## config.mk

```make
export PLATFORM = ihp-sg13g2
export DESIGN_NAME = branch_resolve_ctrl_flat
export DESIGN_NICKNAME = d
export VERILOG_FILES = /design/src/rtl/branch_resolve_ctrl_if.sv /design/src/rtl/branch_resolve_ctrl.sv /design/src/flat_wrapper.sv
export SDC_FILE = /design/constraint.sdc
export NUM_CORES = 1
export LEC_CHECK = 0
export BUFFER_PORTS_ARGS = -buffer_cell sg13g2_buf_2
export CORE_MARGIN = 20
export CORE_UTILIZATION = 35
export CTS_CLUSTER_DIAMETER = 50
export DETAILED_ROUTE_END_ITERATION = 16
export HOLD_SLACK_MARGIN = 0.03
export SKIP_LAST_GASP = 1
export SYNTH_ARGS = -nofsm -noshare
export SYNTH_HDL_FRONTEND = slang
export SYNTH_SLANG_ARGS = --single-unit
```

## constraint.sdc

```tcl
create_clock -name clk -period 3.1 [get_ports clk]
set_clock_uncertainty 0.05 [all_clocks]
set_input_delay 0.155 -clock clk [delete_from_list [all_inputs] [get_ports clk]]
set_output_delay 0.155 -clock clk [all_outputs]
set_load 0.05 [all_outputs]
```

## src/rtl/branch_resolve_ctrl_if.sv

```systemverilog
// -----------------------------------------------------------------------------
// branch_resolve_pkg / branch_resolve_ctrl_if
//
// Purpose : Branch-op encoding shared by the execute stage and the branch
//           resolve controller, plus the interface bundling all of the
//           controller's handshake and data signals.
//
// Signal groups (directions as seen from the controller, i.e. modport slave):
//   ex_*     in  (ex_ready out)  resolved branch uop from the execute stage
//   redir_*  out (redir_ready in) held redirect request to fetch
//   flush    out                  one-cycle kill of younger uops
//   upd_*    out (upd_ready in)  predictor-update FIFO head
//   stat_*   out                  branch / mispredict counters
// The master modport is the environment side (execute, fetch, predictor).
// -----------------------------------------------------------------------------
package branch_resolve_pkg;
    typedef enum logic [3:0] {
        BRU_BEQ  = 4'd0,
        BRU_BNE  = 4'd1,
        BRU_BLT  = 4'd2,
        BRU_BLTU = 4'd3,
        BRU_BGE  = 4'd4,
        BRU_BGEU = 4'd5,
        BRU_B    = 4'd6,
        BRU_BL   = 4'd7,
        BRU_JIRL = 4'd8
    } bru_op_t;
endpackage

interface branch_resolve_ctrl_if;
    import branch_resolve_pkg::*;

    logic        ex_valid;
    logic        ex_ready;
    logic [31:0] ex_pc;
    bru_op_t     ex_op;
    logic        ex_taken;
    logic [31:0] ex_target;
    logic        ex_pred_taken;
    logic [31:0] ex_pred_target;

    logic        redir_valid;
    logic        redir_ready;
    logic [31:0] redir_pc;
    logic        flush;

    logic        upd_valid;
    logic        upd_ready;
    logic [31:0] upd_pc;
    logic [31:0] upd_target;
    logic        upd_taken;
    logic [1:0]  upd_kind;

    logic [31:0] stat_branches;
    logic [31:0] stat_mispred;

    modport master (
        output ex_valid, ex_pc, ex_op, ex_taken, ex_target, ex_pred_taken,
               ex_pred_target, redir_ready, upd_ready,
        input  ex_ready, redir_valid, redir_pc, flush, upd_valid, upd_pc,
               upd_target, upd_taken, upd_kind, stat_branches, stat_mispred
    );

    modport slave (
        input  ex_valid, ex_pc, ex_op, ex_taken, ex_target, ex_pred_taken,
               ex_pred_target, redir_ready, upd_ready,
        output ex_ready, redir_valid, redir_pc, flush, upd_valid, upd_pc,
               upd_target, upd_taken, upd_kind, stat_branches, stat_mispred
    );
endinterface

```

## src/rtl/branch_resolve_ctrl.sv

```systemverilog
// -----------------------------------------------------------------------------
// branch_resolve_ctrl
//
// Purpose : Execute-stage branch controller. Accepts resolved branches,
//           detects mispredictions against the front-end prediction, raises a
//           single held redirect plus a one-cycle flush, and queues every
//           accepted branch into a predictor-update FIFO.
//
// Ports   : clk  - core clock, rising edge
//           rst  - asynchronous, active-high reset
//           bus  - branch_resolve_ctrl_if.slave (ex_*, redir_*, flush, upd_*,
//                  stat_*)
//
// Parameter : UPD_DEPTH - update FIFO entries (power of two, >= 2)
//
// Build option : define BRANCH_STATS_EN to build the stat_branches /
//                stat_mispred counters; otherwise both outputs read 0.
// -----------------------------------------------------------------------------
module branch_resolve_ctrl
    import branch_resolve_pkg::*;
#(
    parameter int UPD_DEPTH = 4
) (
    input  logic                 clk,
    input  logic                 rst,
    branch_resolve_ctrl_if.slave bus
);

    localparam int PW = $clog2(UPD_DEPTH);
    localparam int CW = PW + 1;

    typedef enum logic {
        ST_IDLE       = 1'b0,
        ST_WAIT_REDIR = 1'b1
    } state_t;

    state_t        state_q, state_d;
    logic [31:0]   redir_pc_q, redir_pc_d;
    logic          flush_q, flush_d;
    logic [CW-1:0] count_q, count_d;
    logic [PW-1:0] wr_ptr_q, wr_ptr_d;
    logic [PW-1:0] rd_ptr_q, rd_ptr_d;

    // FIFO payload storage; only the pointers/count need reset.
    logic [31:0] pc_mem     [UPD_DEPTH];
    logic [31:0] target_mem [UPD_DEPTH];
    logic        taken_mem  [UPD_DEPTH];
    logic [1:0]  kind_mem   [UPD_DEPTH];

    logic        op_legal;
    logic        ex_ready;
    logic        accept;
    logic        pop;
    logic        mispred;
    logic [31:0] correct_pc;
    logic [1:0]  kind;

    // Illegal encodings (9..15) are never accepted.
    assign op_legal = (4'(bus.ex_op) <= 4'(BRU_JIRL));
    assign ex_ready = (state_q == ST_IDLE) && (count_q < CW'(UPD_DEPTH)) && op_legal;
    assign accept   = bus.ex_valid && ex_ready;
    assign pop      = (count_q != '0) && bus.upd_ready;

    assign mispred    = (bus.ex_taken != bus.ex_pred_taken) ||
                        (bus.ex_taken && (bus.ex_target != bus.ex_pred_target));
    assign correct_pc = bus.ex_taken ? bus.ex_target : (bus.ex_pc + 32'd4);

    always_comb begin
        kind = 2'd0;
        case (bus.ex_op)
            BRU_B:    kind = 2'd1;
            BRU_BL:   kind = 2'd2;
            BRU_JIRL: kind = 2'd3;
            default:  kind = 2'd0;
        endcase
    end

    // Redirect FSM: one mispredict moves to WAIT_REDIR, where intake stalls
    // until fetch takes the redirect.
    always_comb begin
        state_d    = state_q;
        redir_pc_d = redir_pc_q;
        flush_d    = 1'b0;
        case (state_q)
            ST_IDLE: begin
                if (accept && mispred) begin
                    state_d    = ST_WAIT_REDIR;
                    redir_pc_d = correct_pc;
                    flush_d    = 1'b1;
                end
            end
            ST_WAIT_REDIR: begin
                if (bus.redir_ready) begin
                    state_d = ST_IDLE;
                end
            end
            default: state_d = ST_IDLE;
        endcase
    end

    // Pointers wrap naturally because UPD_DEPTH is a power of two.
    always_comb begin
        wr_ptr_d = wr_ptr_q;
        rd_ptr_d = rd_ptr_q;
        count_d  = count_q;
        if (accept) begin
            wr_ptr_d = wr_ptr_q + PW'(1);
        end
        if (pop) begin
            rd_ptr_d = rd_ptr_q + PW'(1);
        end
        case ({accept, pop})
            2'b10:   count_d = count_q + CW'(1);
            2'b01:   count_d = count_q - CW'(1);
            default: count_d = count_q;
        endcase
    end

    always_ff @(posedge clk or posedge rst) begin
        if (rst) begin
            state_q    <= ST_IDLE;
            redir_pc_q <= '0;
            flush_q    <= 1'b0;
            count_q    <= '0;
            wr_ptr_q   <= '0;
            rd_ptr_q   <= '0;
        end else begin
            state_q    <= state_d;
            redir_pc_q <= redir_pc_d;
            flush_q    <= flush_d;
            count_q    <= count_d;
            wr_ptr_q   <= wr_ptr_d;
            rd_ptr_q   <= rd_ptr_d;
        end
    end

    always_ff @(posedge clk) begin
        if (accept) begin
            pc_mem[wr_ptr_q]     <= bus.ex_pc;
            target_mem[wr_ptr_q] <= bus.ex_target;
            taken_mem[wr_ptr_q]  <= bus.ex_taken;
            kind_mem[wr_ptr_q]   <= kind;
        end
    end

    assign bus.ex_ready    = ex_ready;
    assign bus.redir_valid = (state_q == ST_WAIT_REDIR);
    assign bus.redir_pc    = redir_pc_q;
    assign bus.flush       = flush_q;
    assign bus.upd_valid   = (count_q != '0);
    assign bus.upd_pc      = pc_mem[rd_ptr_q];
    assign bus.upd_target  = target_mem[rd_ptr_q];
    assign bus.upd_taken   = taken_mem[rd_ptr_q];
    assign bus.upd_kind    = kind_mem[rd_ptr_q];

`ifdef BRANCH_STATS_EN
    logic [31:0] stat_branches_q, stat_branches_d;
    logic [31:0] stat_mispred_q, stat_mispred_d;

    always_comb begin
        stat_branches_d = stat_branches_q + 32'(accept);
        stat_mispred_d  = stat_mispred_q + 32'(accept && mispred);
    end

    always_ff @(posedge clk or posedge rst) begin
        if (rst) begin
            stat_branches_q <= '0;
            stat_mispred_q  <= '0;
        end else begin
            stat_branches_q <= stat_branches_d;
            stat_mispred_q  <= stat_mispred_d;
        end
    end

    assign bus.stat_branches = stat_branches_q;
    assign bus.stat_mispred  = stat_mispred_q;
`else
    assign bus.stat_branches = 32'd0;
    assign bus.stat_mispred  = 32'd0;
`endif

    // An illegal op is held off forever, so flag it loudly in simulation.
    assert property (@(posedge clk) disable iff (rst) bus.ex_valid |-> op_legal)
        else $error("branch_resolve_ctrl: illegal ex_op %0d", bus.ex_op);

endmodule
```

## src/flat_wrapper.sv

```systemverilog
// flat-port wrapper written by rule: the top's interface ports become plain ports
module branch_resolve_ctrl_flat import branch_resolve_pkg::*;
#(
    parameter int UPD_DEPTH = 4
)
  (clk, rst, bus_ex_valid, bus_ex_pc, bus_ex_op, bus_ex_taken, bus_ex_target, bus_ex_pred_taken, bus_ex_pred_target, bus_redir_ready, bus_upd_ready, bus_ex_ready, bus_redir_valid, bus_redir_pc, bus_flush, bus_upd_valid, bus_upd_pc, bus_upd_target, bus_upd_taken, bus_upd_kind, bus_stat_branches, bus_stat_mispred);
  branch_resolve_ctrl_if bus_i ();
  input  logic clk;
  input  logic rst;
  input wire logic [$bits(bus_i.ex_valid)-1:0] bus_ex_valid;
  input wire logic [$bits(bus_i.ex_pc)-1:0] bus_ex_pc;
  input wire logic [$bits(bus_i.ex_op)-1:0] bus_ex_op;
  input wire logic [$bits(bus_i.ex_taken)-1:0] bus_ex_taken;
  input wire logic [$bits(bus_i.ex_target)-1:0] bus_ex_target;
  input wire logic [$bits(bus_i.ex_pred_taken)-1:0] bus_ex_pred_taken;
  input wire logic [$bits(bus_i.ex_pred_target)-1:0] bus_ex_pred_target;
  input wire logic [$bits(bus_i.redir_ready)-1:0] bus_redir_ready;
  input wire logic [$bits(bus_i.upd_ready)-1:0] bus_upd_ready;
  output wire logic [$bits(bus_i.ex_ready)-1:0] bus_ex_ready;
  output wire logic [$bits(bus_i.redir_valid)-1:0] bus_redir_valid;
  output wire logic [$bits(bus_i.redir_pc)-1:0] bus_redir_pc;
  output wire logic [$bits(bus_i.flush)-1:0] bus_flush;
  output wire logic [$bits(bus_i.upd_valid)-1:0] bus_upd_valid;
  output wire logic [$bits(bus_i.upd_pc)-1:0] bus_upd_pc;
  output wire logic [$bits(bus_i.upd_target)-1:0] bus_upd_target;
  output wire logic [$bits(bus_i.upd_taken)-1:0] bus_upd_taken;
  output wire logic [$bits(bus_i.upd_kind)-1:0] bus_upd_kind;
  output wire logic [$bits(bus_i.stat_branches)-1:0] bus_stat_branches;
  output wire logic [$bits(bus_i.stat_mispred)-1:0] bus_stat_mispred;
  assign bus_i.ex_valid = bus_ex_valid;
  assign bus_i.ex_pc = bus_ex_pc;
  assign bus_i.ex_op = bus_ex_op;
  assign bus_i.ex_taken = bus_ex_taken;
  assign bus_i.ex_target = bus_ex_target;
  assign bus_i.ex_pred_taken = bus_ex_pred_taken;
  assign bus_i.ex_pred_target = bus_ex_pred_target;
  assign bus_i.redir_ready = bus_redir_ready;
  assign bus_i.upd_ready = bus_upd_ready;
  assign bus_ex_ready = bus_i.ex_ready;
  assign bus_redir_valid = bus_i.redir_valid;
  assign bus_redir_pc = bus_i.redir_pc;
  assign bus_flush = bus_i.flush;
  assign bus_upd_valid = bus_i.upd_valid;
  assign bus_upd_pc = bus_i.upd_pc;
  assign bus_upd_target = bus_i.upd_target;
  assign bus_upd_taken = bus_i.upd_taken;
  assign bus_upd_kind = bus_i.upd_kind;
  assign bus_stat_branches = bus_i.stat_branches;
  assign bus_stat_mispred = bus_i.stat_mispred;
  branch_resolve_ctrl #(.UPD_DEPTH(UPD_DEPTH)) u_core (.clk(clk), .rst(rst), .bus(bus_i));
endmodule
```

==> key figures, run 1 <==
Status
  • Status: complete, but fails checks
  • Violated checks: fanout limit

Worst setup path
  • Buf/Inv on CP: 4
  • Crit-path slowest cell: nor4_1
  • Critical Path End Type: register
  • CP max FO: 8
  • Crit-path leading delay family: simple AND/OR/NAND/NOR gates
  • WS Path Type: in2reg
  • Reg2reg end: u_core.target_mem[0][0]$_DFFE_PP_
  • Crit path largest cell delay: 0.40 ns
  • Crit path DAT: 2.50 ns
  • CP Launch Type: primary input
  • Worst r2r src: u_core.bus.redir_valid$_DFF_PP0_
  • Critical path, cell by cell: dlygate4sd3_1 > buf_2 > xor2_1 > nor4_1 > nand4_1 > nor4_1 > nor2_1 > buf_2 > buf_1 > mux2_1
  • Worst R2R Setup Slack: 1.04 ns
  • Critical Path RT: around 3.2 ns
  • Worst reg-to-reg path cell count: 7

Layout
  • # nets final: between 1,500 and 2,000
  • Share of cells above drive strength 1: 0.196
  • Area delta synth->final: 32.6%
  • Post-layout util: 0.475
  • Inserted Diodes: 0

Synth
  • Yosys warns: 1
  • Top cell type by total area after synthesis: dfrbpq_1
  • Largest cells by area after synthesis: dfrbpq_1, mux2_1, mux4_1
  • Sequential area share after synthesis: 0.559
  • #FFs+latches synth: 309
  • Avg Inst Size Synth: between 20 and 25 µm²
  • Syn Std Cell Area: 27,100 µm²
  • Top-count cell post-synth: dfrbpq_1
  • Yosys top cell area share: 0.559
  • Commonest cells post-synth: dfrbpq_1, mux2_1, buf_1
  • Netlist cell types: 30
  • Most used DFF post-synth: dfrbpq_1
  • Syn Inst Count: 1,108

CTS
  • Clock-pin slew on the worst setup and hold paths: 0.02 ns
  • Root buffer cell: buf_16
  • TritonCTS Buffers: 74
  • Post-CTS sizing: 0
  • Post-CTS Setup Inserts: 0
  • H-tree depth: 4
  • Clock insertion delay at the later pin of the skew report: 0.31 ns
  • Clock Sinks: approximately 300
  • Clock Path Buffers: 3
  • CTS tree: built

Global route
  • GRT Total Usage: 0.0807
  • Vias in the first global route: 11,000
  • First-pass GRT wire length: 91.0 mm
  • Initial antenna violation count: 0
  • Grt total ovfl: 0
  • Largest net degree at the start of global routing: 17

Floorplanning
  • Tap cell count: 0
  • Die outline width: between 300 and 400 µm
  • Core box area: 75,600 µm²
  • Die Span Y: 318 µm
  • Die area: between 100,000 and 150,000 µm²
  • IO Pins: approximately 270
  • Rows: 72
  • Initial cell density of the core: 0.358

Pwr
  • Worst VDD drop: ~18 mV
  • Sw Ratio: 0.272
  • Cell internal pwr: 15.1 mW
  • Pleak: 2790 nW
  • Power per cell area: 578 nW/µm²
  • Sequential power share: 0.419
  • P_sw: between 5 and 6 mW
  • Combinational share of power: 0.287
  • Clk pwr share: 0.295

Routing
  • WL Metal4: 1.20 mm
  • Metal2 wire length: 33.8 mm
  • Vias per std cell: between 5 and 6
  • WL final: around 63 mm
  • Vias: between 9,000 and 10,000
  • # DRC: 0
  • WL/cell: 36.6 µm
  • Initial DRT Pass Iterations: 4
  • Antenna-violating nets left: 0
  • Initial drt markers: 384
  • WL Metal3: 28.4 mm

Worst hold path
  • Worst hold start: bus_ex_pc[21]
  • Hold path endpoint: u_core.pc_mem[3][21]$_DFFE_PP_
  • Hold Path Class: in2reg
  • Worst Hold Depth: 2

Timing
  • Peak Freq: 424 MHz
  • Slew Limit Fails: 0
  • Fin crit period: 2.36 ns
  • Pins over their fanout limit: 1
  • Fin. Hold Viols: 0
  • WHS: 0.0694 ns
  • Rel. slew slack: 0.782
  • Setup total negative slack: 0 ns
  • Fin crit share: 0.762
  • Endpoints failing setup: 0
  • Worst slew pin tran: 0.548 ns
  • RSZ-0062 raised after global routing: false

Place
  • DP HPWL: 49.7 mm
  • GP Congestion: 0.547
  • IO Port Bufs: 209

Job
  • Max_cap viols: 0
per-stage QoR:
step | cells | cell area, µm² | worst slack [ns] | total power [mW]
after floorplan | 1438 | 29500 | 1.30 | 12.9
after global placement | 1562 | 30600 | 0.778 | 14.6
after detailed placement | 1562 | 30600 | 0.748 | 14.7
after CTS | 1727 | 35800 | 0.725 | 20.9
after global routing | 1732 | 35900 | 0.625 | 21.5
final | 1732 | 35900 | 0.739 | 20.8
worst max path at each step:
| stage | from | endpoint | cells past startpoint |
|---|---|---|---|
| final | bus_ex_target[28] | u_core.bus.redir_pc[3]$_DFFE_PP0P_ | 10 |
| after global routing | bus_ex_target[28] | u_core.bus.redir_pc[3]$_DFFE_PP0P_ | 10 |
| after CTS | bus_ex_target[28] | u_core.bus.redir_pc[3]$_DFFE_PP0P_ | 10 |
| after detailed placement | bus_ex_target[28] | u_core.bus.redir_pc[3]$_DFFE_PP0P_ | 9 |
| after global placement | bus_ex_target[28] | u_core.bus.redir_pc[5]$_DFFE_PP0P_ | 9 |
| after floorplan | u_core.bus.redir_valid$_DFF_PP0_ | u_core.bus.redir_pc[11]$_DFFE_PP0P_ | 9 |
flip-flops by register name (all words and copies together), names as in the netlist, 2 cells and up:
register	count
u_core.count_q	3
u_core.kind_mem	8
u_core.pc_mem	128
u_core.rd_ptr_q	2
u_core.target_mem	128
u_core.taken_mem	4
u_core.bus.redir_pc	32
u_core.wr_ptr_q	2
power groups by stage:
stage	logic (mW)	clock network (mW)	registers, mW
6_report	5.95	6.12	8.70
3_3_place_gp	5.94	0	8.69
5_1_grt	6.33	6.31	8.84
2_1_floorplan	4.16	0	8.77
4_1_cts	6.06	6.14	8.72
3_5_place_dp	5.98	0	8.75
cell usage in the layout, fill, tap and decap left out, types with 54 or more instances in the layout:
master / n
buf_1: 81
buf_16: 90
buf_2: 224
dfrbpq_1: 309
dlygate4sd3_1: 54
mux2_1: 285
mux4_1: 67
nand2_1: 61
tiehi: 268
tielo: 64
worst reg2reg max path, delay by kind of cell (launching register included):
kind	cells	stage delay (ns)
AOI/OAI and AO/OA	1	0.11
muxes	1	0.18
and+or+nand+nor	3	0.87
DFF	1	0.23
buffers and inverters	2	0.48
kinds of logic (layout without fill, tap and decap cells):
group / after synthesis / after routing / share of synthesized area
AND/OR/NAND/NOR: 129 / 129 / 0.0419
XOR/XNOR: 65 / 65 / 0.0348
multiplexers: 352 / 352 / 0.285
buffers and inverters: 193 / 487 / 0.0592
flip-flops: 309 / 309 / 0.559
AO/OA/AOI/OAI: 58 / 58 / 0.0196
other: 2 / 332 / 0.000536
routing by layer:
| layer | share of wire | global-route usage | up-vias |
|---|---|---|---|
| Metal5 | 0 | 0 | - |
| Metal1 | - | - | 5065 |
| Metal2 | 0.53 | 0.194 | 4431 |
| Metal3 | 0.45 | 0.133 | 111 |
| Metal4 | 0.019 | 0.00250 | 0 |
cell type report:
type	count	area, µm²
Tie cell	332	2410
Clock inverter	16	114
Clock buffer	100	4320
Sequential cell	309	15100
Multi-Input combinational cell	604	10300
Timing Repair Buffer	363	3560
Inverter	8	43.5
Fill cell	4155	39700
timing repair:
action	in CTS	in global routing
hold endpoints to repair	158	15
endpoints found under the setup margin	0	0
hold buffers	49	5
Power figures use the tool's default switching activity.
==> run 2: changes to the inputs <==
==> constraint.sdc (replaced) <==
create_clock -name clk -period 2.4 [get_ports clk]
set_clock_uncertainty 0.05 [all_clocks]
set_input_delay 0.12 -clock clk [delete_from_list [all_inputs] [get_ports clk]]
set_output_delay 0.12 -clock clk [all_outputs]
set_load 0.05 [all_outputs]
==> run 2 against run 1 <==
The flow now finishes without violations. Wire length down 1.5%. Cell area down 2.1%. Sequential share of layout area up 0.91 points. Critical path depth unchanged. Power up 23%. First-iteration DRC count down 2.6%.
==> key figures, run 2 (synthesis gave the netlist of run 1 again) <==
Routing
  • Initial DRT Pass Iterations: 4 (unchanged)
  • WL Metal4: 765 µm (was 1.20 mm)
  • Vias per std cell: 5.51 (was 5.55)
  • WL/cell: 36.5 µm (was 36.6 µm)
  • Initial drt markers: 374 (was 384)
  • Top layer in use: Metal4 (unchanged)
  • Metal2 wire length: 33.3 mm (was 33.8 mm)
  • # DRC: 0 (unchanged)
  • Vias: 9,433 (was 9,607)
  • Antenna-violating nets left: 0 (unchanged)
  • WL final: 62.4 mm (was 63.4 mm)
  • WL Metal3: 28.4 mm (about the same)

Worst setup path
  • Reg2reg end: u_core.bus.redir_pc[2]$_DFFE_PP0P_ (was u_core.target_mem[0][0]$_DFFE_PP_)
  • Critical Path End Type: register (unchanged)
  • Worst r2r src: u_core.bus.redir_valid$_DFF_PP0_ (unchanged)
  • Crit-path leading delay family: simple AND/OR/NAND/NOR gates (unchanged)
  • Crit path DAT: 2.30 ns (was 2.50 ns)
  • Critical Path RT: 2.51 ns (was 3.24 ns)
  • Critical path, cell by cell: dlygate4sd3_1 > buf_2 > xor2_1 > nor4_1 > buf_1 > nand4_1 > nor4_1 > nor2_1 > buf_1 > mux2_1 (was dlygate4sd3_1 > buf_2 > xor2_1 > nor4_1 > nand4_1 > nor4_1 > nor2_1 > buf_2 > buf_1 > mux2_1)
  • Crit-path slowest cell: dlygate4sd3_1 (was nor4_1)
  • CP max FO: 8 (unchanged)
  • Crit path largest cell delay: 0.36 ns (was 0.40 ns)
  • CP Launch Type: primary input (unchanged)
  • Buf/Inv on CP: 4 (unchanged)
  • Worst reg-to-reg path cell count: 7 (unchanged)
  • WS Path Type: in2reg (unchanged)
  • Worst R2R Setup Slack: 0.44 ns (was 1.04 ns)

CTS
  • Clock-pin slew on the worst setup and hold paths: 0.02 ns (about the same)
  • TritonCTS Buffers: 62 (was 74)
  • Clock Sinks: 309 (unchanged)
  • Root buffer cell: buf_16 (unchanged)
  • Post-CTS Setup Inserts: 0 (unchanged)
  • Clock insertion delay at the later pin of the skew report: 0.28 ns (was 0.31 ns)
  • Post-CTS sizing: 0 (unchanged)
  • H-tree depth: 3 (was 4)
  • Clock Path Buffers: 3 (unchanged)
  • CTS tree: built (unchanged)

Pwr
  • Pwr Total: 25.6 mW (was 20.8 mW)
  • Sequential power share: 0.438 (was 0.419)
  • P_sw: 7.08 mW (was 5.66 mW)
  • Power per cell area: 729 nW/µm² (was 578 nW/µm²)
  • Worst VDD drop: 25.8 mV (was 18.3 mV)
  • Sw Ratio: 0.276 (was 0.272)
  • Clk pwr share: 0.263 (was 0.295)
  • Cell internal pwr: 18.6 mW (was 15.1 mW)
  • Pleak: 2810 nW (was 2790 nW)
  • Combinational share of power: 0.300 (was 0.287)

Timing
  • Pins over their fanout limit: 0 (was 1)
  • Slew Limit Fails: 0 (unchanged)
  • Fin. Hold Viols: 0 (unchanged)
  • Setup total negative slack: 0 ns (unchanged)
  • WHS: 0.0797 ns (was 0.0694 ns)
  • Endpoints failing setup: 0 (unchanged)
  • Fin crit period: 2.19 ns
  • Rel. slew slack: 0.805 (was 0.782)
  • Fin crit share: 0.915
  • Peak Freq: about 460 MHz
  • RSZ-0062 raised after global routing: false (unchanged)
  • Worst slew pin tran: 0.490 ns (was 0.548 ns)

Place
  • GP Congestion: 0.552 (was 0.547)
  • DP HPWL: 49.3 mm (was 49.7 mm)
  • Placed inst area: 30,600 µm² (about the same)
  • IO Port Bufs: 209 (unchanged)

Layout
  • Most frequent cells in the layout: dfrbpq_1, mux2_1, tiehi (unchanged)
  • Share of cells above drive strength 1: 0.188 (was 0.196)
  • Most common cell after layout, fill and taps aside: dfrbpq_1 (unchanged)
  • # nets final: 1,786 (was 1,799)
  • Final instance area: 35,200 µm² (was 35,900 µm²)
  • Inserted Diodes: 0 (unchanged)
  • Area delta synth->final: 29.8% (was 32.6%)

Floorplanning
  • Tap cell count: 0 (unchanged)
  • Die outline width: 318 µm (unchanged)
  • Core box area: 75,600 µm² (unchanged)
  • Initial cell density of the core: 0.358 (unchanged)
  • IO Pins: 274 (unchanged)
  • Die area: 101,000 µm² (unchanged)
  • Die Span Y: 318 µm (unchanged)
  • Rows: 72 (unchanged)

Global route
  • Vias in the first global route: 10,600 (was 11,000)
  • Grt total ovfl: 0 (unchanged)
  • Largest net degree at the start of global routing: 9 (was 17)
  • First-pass GRT wire length: 89.0 mm (was 91.0 mm)
  • Initial antenna violation count: 0 (unchanged)
  • GRT Total Usage: 0.0788 (was 0.0807)

Worst hold path
  • Worst hold start: bus_ex_target[16] (was bus_ex_pc[21])
  • Hold path endpoint: u_core.target_mem[2][16]$_DFFE_PP_ (was u_core.pc_mem[3][21]$_DFFE_PP_)
  • Worst Hold Depth: 2 (unchanged)
  • Hold Path Class: in2reg (unchanged)

Status
  • Status: finished clean (was complete, but fails checks)

Job
  • Max_cap viols: 0 (unchanged)
## run 2: changes by cell type in the layout (fill, tap and decap cells not counted), sizes merged
cell | before | now
dlygate4sd3 | 54 | 52
inv | 24 | 23
buf | 409 | 393
## run 2: routing by layer
metal / GRT usage / up-vias
Metal1: - / 5024
Metal2: 0.189 / 4334
Metal5: 0 / -
Metal3: 0.131 / 75
Metal4: 0.000541 / 0
## run 2: worst max-delay path by stage
| stage | end | startpoint | cells past startpoint |
|---|---|---|---|
| 6_report | u_core.bus.redir_pc[2]$_DFFE_PP0P_ | bus_ex_target[17] | 10 |
| 5_1_grt | u_core.bus.redir_pc[2]$_DFFE_PP0P_ | bus_ex_target[5] | 9 |
| 4_1_cts | u_core.bus.redir_pc[3]$_DFFE_PP0P_ | bus_ex_target[28] | 9 |
| 3_5_place_dp | u_core.bus.redir_pc[9]$_DFFE_PP0P_ | bus_ex_target[28] | 8 |
| 3_3_place_gp | u_core.bus.redir_pc[4]$_DFFE_PP0P_ | bus_ex_target[28] | 8 |
| 2_1_floorplan | u_core.bus.redir_pc[11]$_DFFE_PP0P_ | u_core.bus.redir_valid$_DFF_PP0_ | 9 |
## run 2: repair_timing
| item | CTS | global route |
|---|---|---|
| hold buffers | 52 | 0 |
| endpoints found under the setup margin | 0 | 0 |
| endpoints found under the hold margin | 192 | 0 |
## run 2: through the flow
step / utilization / setup slack [ns] / std cells
floorplan: - / 0.605 / 1438
global placement: 0.405 / 0.266 / 1563
detailed placement: 0.405 / 0.257 / 1563
CTS: 0.465 / 0.187 / 1713
global route: 0.465 / 0.0874 / 1713
finish: 0.465 / 0.205 / 1713
## run 2: area by class of cell
cell class,count,area (µm²)
fillers,4221,40500
flip-flops and latches,309,15100
multi-input cells,604,10300
clock buffers,83,3590
repair buffers,362,3530
tie cells,332,2410
clock inverters,15,111
inverters,8,43.5
## run 2: power groups by stage
stage          clock (mW)  combinational (mW)  sequential, mW
2_1_floorplan           0                5.37            11.3
3_3_place_gp            0                7.67            11.2
3_5_place_dp            0                7.73            11.3
4_1_cts              6.77                7.82            11.3
5_1_grt              6.97                8.15            11.4
6_report             6.74                7.68            11.2
## run 2: worst register-to-register path, stage by stage (launching register included)
cell,delay [ns]
dfrbpq_1,0.25
or2_1,0.15
a21oi_1,0.12
and2_1,0.24
o21ai_1,0.12
nor2_1,0.40
buf_1,0.30
mux2_1,0.21
==> run 3: changes to the inputs <==
--- a/config.mk
+++ b/config.mk
@@ -9,6 +9,7 @@
 export CORE_MARGIN = 20
 export CORE_UTILIZATION = 35
 export CTS_CLUSTER_DIAMETER = 50
+export CTS_CLUSTER_SIZE = 5
 export DETAILED_ROUTE_END_ITERATION = 16
 export HOLD_SLACK_MARGIN = 0.03
 export SKIP_LAST_GASP = 1
==> constraint.sdc (replaced) <==
create_clock -name clk -period 2.2 [get_ports clk]
set_clock_uncertainty 0.05 [all_clocks]
set_input_delay 0.11 -clock clk [delete_from_list [all_inputs] [get_ports clk]]
set_output_delay 0.11 -clock clk [all_outputs]
set_load 0.05 [all_outputs]
==> run 3 against run 2 <==
The flow now finishes with violations (fanout limit). Non-clock buffer count grew 20. Sequential share of layout area shrank 1.4 points. Critical path type unchanged. Clock-buffer cell count grew 18. Clock power grew 32%. Worst hold slack lost 0.012 ns. Via count grew 3.2%. Critical path depth shrank 1. Die area is the same. Sequential power grew 9.8%. Flip-flop and latch count is the same. First-iteration DRC count grew 4.0%.
==> key figures, run 3 (synthesis gave the netlist of run 1 again) <==
Routing
  • WL/cell: 36.0 µm (was 36.5 µm)
  • Vias: 9,731 (was 9,433)
  • # DRC: 0 (unchanged)
  • WL final: 63.1 mm (was 62.4 mm)
  • Antenna-violating nets left: 0 (unchanged)
  • Vias per std cell: 5.55 (was 5.51)
  • Initial drt markers: 389 (was 374)
  • Initial DRT Pass Iterations: 4 (unchanged)

Status
  • Violated checks: fanout limit
  • Status: complete, but fails checks (was finished clean)

Timing
  • Setup ws final: 0.176 ns (was 0.205 ns)
  • RSZ-0062 raised after global routing: false (unchanged)
  • Endpoints failing setup: 0 (unchanged)
  • Pins over their fanout limit: 1 (was 0)
  • Slew Limit Fails: 0 (unchanged)
  • Fin crit period: 2.02 ns
  • Fin crit share: 0.920
  • Worst slew pin tran: 0.489 ns (was 0.490 ns)
  • Rel. slew slack: 0.805 (about the same)
  • Fin. Hold Viols: 0 (unchanged)
  • Peak Freq: ~490 MHz

Job
  • Max_cap viols: 0 (unchanged)

Worst setup path
  • WS Path Type: in2reg (unchanged)
  • Crit-path leading delay family: simple AND/OR/NAND/NOR gates (unchanged)
  • Critical Path RT: 2.34 ns (was 2.51 ns)
  • Critical Path End Type: register (unchanged)
  • CP max FO: 8 (unchanged)
  • Crit path largest cell delay: 0.36 ns (about the same)
  • Crit-path slowest cell: dlygate4sd3_1 (unchanged)
  • Crit path DAT: 2.16 ns (was 2.30 ns)
  • Buf/Inv on CP: 3 (was 4)
  • Worst R2R Setup Slack: 0.38 ns (was 0.44 ns)
  • CP Launch Type: primary input (unchanged)
  • Critical path, cell by cell: dlygate4sd3_1 > buf_2 > xor2_1 > nor4_1 > nand4_1 > nor4_1 > nor2_2 > buf_2 > mux2_1 (was dlygate4sd3_1 > buf_2 > xor2_1 > nor4_1 > buf_1 > nand4_1 > nor4_1 > nor2_1 > buf_1 > mux2_1)

Global route
  • GRT Total Usage: 0.0804 (was 0.0788)
  • Largest net degree at the start of global routing: 17 (was 9)
  • Initial antenna violation count: 0 (unchanged)
  • First-pass GRT wire length: 90.8 mm (was 89.0 mm)
  • Grt total ovfl: 0 (unchanged)
  • Vias in the first global route: 11,000 (was 10,600)

CTS
  • Clock Path Buffers: 3 (unchanged)
  • H-tree depth: 4 (was 3)
  • TritonCTS Buffers: 85 (was 62)
  • Clock insertion delay at the later pin of the skew report: 0.31 ns (was 0.28 ns)
  • Clock Sinks: 309 (unchanged)
  • CTS tree: built (unchanged)
  • Root buffer cell: buf_16 (unchanged)
  • Clock-pin slew on the worst setup and hold paths: 0.02 ns (about the same)

Place
  • DP HPWL: 49.7 mm (was 49.3 mm)
  • Placed inst area: 30,700 µm² (was 30,600 µm²)
  • Placed Cells: 1,570 (was 1,563)
  • GP Congestion: 0.553 (was 0.552)
  • IO Port Bufs: 209 (unchanged)
  • Setup WS pre-CTS: -0.00207 ns (was 0.257 ns)

Layout
  • Area delta synth->final: 34.1% (was 29.8%)
  • Inserted Diodes: 0 (unchanged)
  • Final instance area: 36,300 µm² (was 35,200 µm²)
  • Most common cell after layout, fill and taps aside: dfrbpq_1 (unchanged)
  • # nets final: 1,829 (was 1,786)
  • Fin cells: 1,752 (was 1,713)
  • Share of cells above drive strength 1: 0.189 (was 0.188)
  • Most frequent cells in the layout: dfrbpq_1, mux2_1, tiehi (unchanged)

Worst hold path
  • Hold Path Class: in2reg (unchanged)

Pwr
  • Worst VDD drop: 14.6 mV (was 25.8 mV)
  • Pleak: 2770 nW (was 2810 nW)
  • Power per cell area: 814 nW/µm² (was 729 nW/µm²)

Floorplanning
  • Die Span Y: 318 µm (unchanged)
  • IO Pins: 274 (unchanged)
  • Die area: 101,000 µm² (unchanged)
  • Initial cell density of the core: 0.358 (unchanged)
  • Tap cell count: 0 (unchanged)
  • Rows: 72 (unchanged)
  • Core box area: 75,600 µm² (unchanged)
  • Die outline width: 318 µm (unchanged)
[run 3: repair_timing]
item | 4_1_cts | 5_1_grt
endpoints found under the hold margin | 248 | 0
resized for setup | 0 | 2
setup buffers | 0 | 0
hold buffers | 65 | 0
endpoints found under the setup margin | 0 | 27
[run 3: worst paths after layout]
path / from / to / cells past startpoint
min: bus_ex_valid / u_core.wr_ptr_q[0]$_DFFE_PP0P_ / 3
max in group asynchronous: rst / u_core.bus.redir_pc[23]$_DFFE_PP0P_ / 3
max reg2reg: u_core.bus.redir_valid$_DFF_PP0_ / u_core.target_mem[2][24]$_DFFE_PP_ / 7
max: bus_ex_target[28] / u_core.bus.redir_pc[4]$_DFFE_PP0P_ / 9
min reg2reg: u_core.pc_mem[1][6]$_DFFE_PP_ / u_core.pc_mem[1][6]$_DFFE_PP_ / 2
min in group asynchronous: rst / u_core.bus.redir_pc[20]$_DFFE_PP0P_ / 2
[run 3: final cells by class]
class | count | area, µm²
inverters | 8 | 43.5
fillers | 4130 | 39300
clock inverters | 16 | 92.5
multi-input cells | 604 | 10300
tie cells | 332 | 2410
clock buffers | 101 | 4490
repair buffers | 382 | 3790
flip-flops and latches | 309 | 15100
[run 3: metal layers]
layer	track usage	share of wire	up-vias	routed length [µm]
Metal5	0	0	-	0
Metal1	-	-	5129	-
Metal2	0.194	0.53	4491	33200
Metal4	0.000916	0.022	0	1390
Metal3	0.133	0.45	111	28500
[run 3: per-stage QoR]
| step | hold slack [ns] | setup TNS (ns) | total power, mW | utilization |
|---|---|---|---|---|
| 6_report | 0.0681 | 0 | 29.6 | 0.480 |
| 5_1_grt | 0.0551 | 0 | 30.6 | 0.480 |
| 4_1_cts | 0.0301 | 0 | 29.7 | 0.480 |
| 3_5_place_dp | 0.229 | -0.00207 | 20.7 | 0.405 |
| 3_3_place_gp | 0.222 | 0 | 20.6 | 0.405 |
| 2_1_floorplan | 0.183 | 0 | 18.2 | - |
[run 3: power by group]
part / switching, mW / internal (mW)
clock network: 2.37 / 6.53
logic: 4.64 / 3.77
registers: 0.987 / 11.3
total: 8.00 / 21.6
[run 3: worst register-to-register path, stage delays in order, from the launching register on]
cell	delay (ns)
dfrbpq_1	0.21
or2_1	0.13
a21oi_1	0.11
and2_1	0.22
nand3_1	0.31
buf_2	0.24
buf_1	0.25
mux2_1	0.19
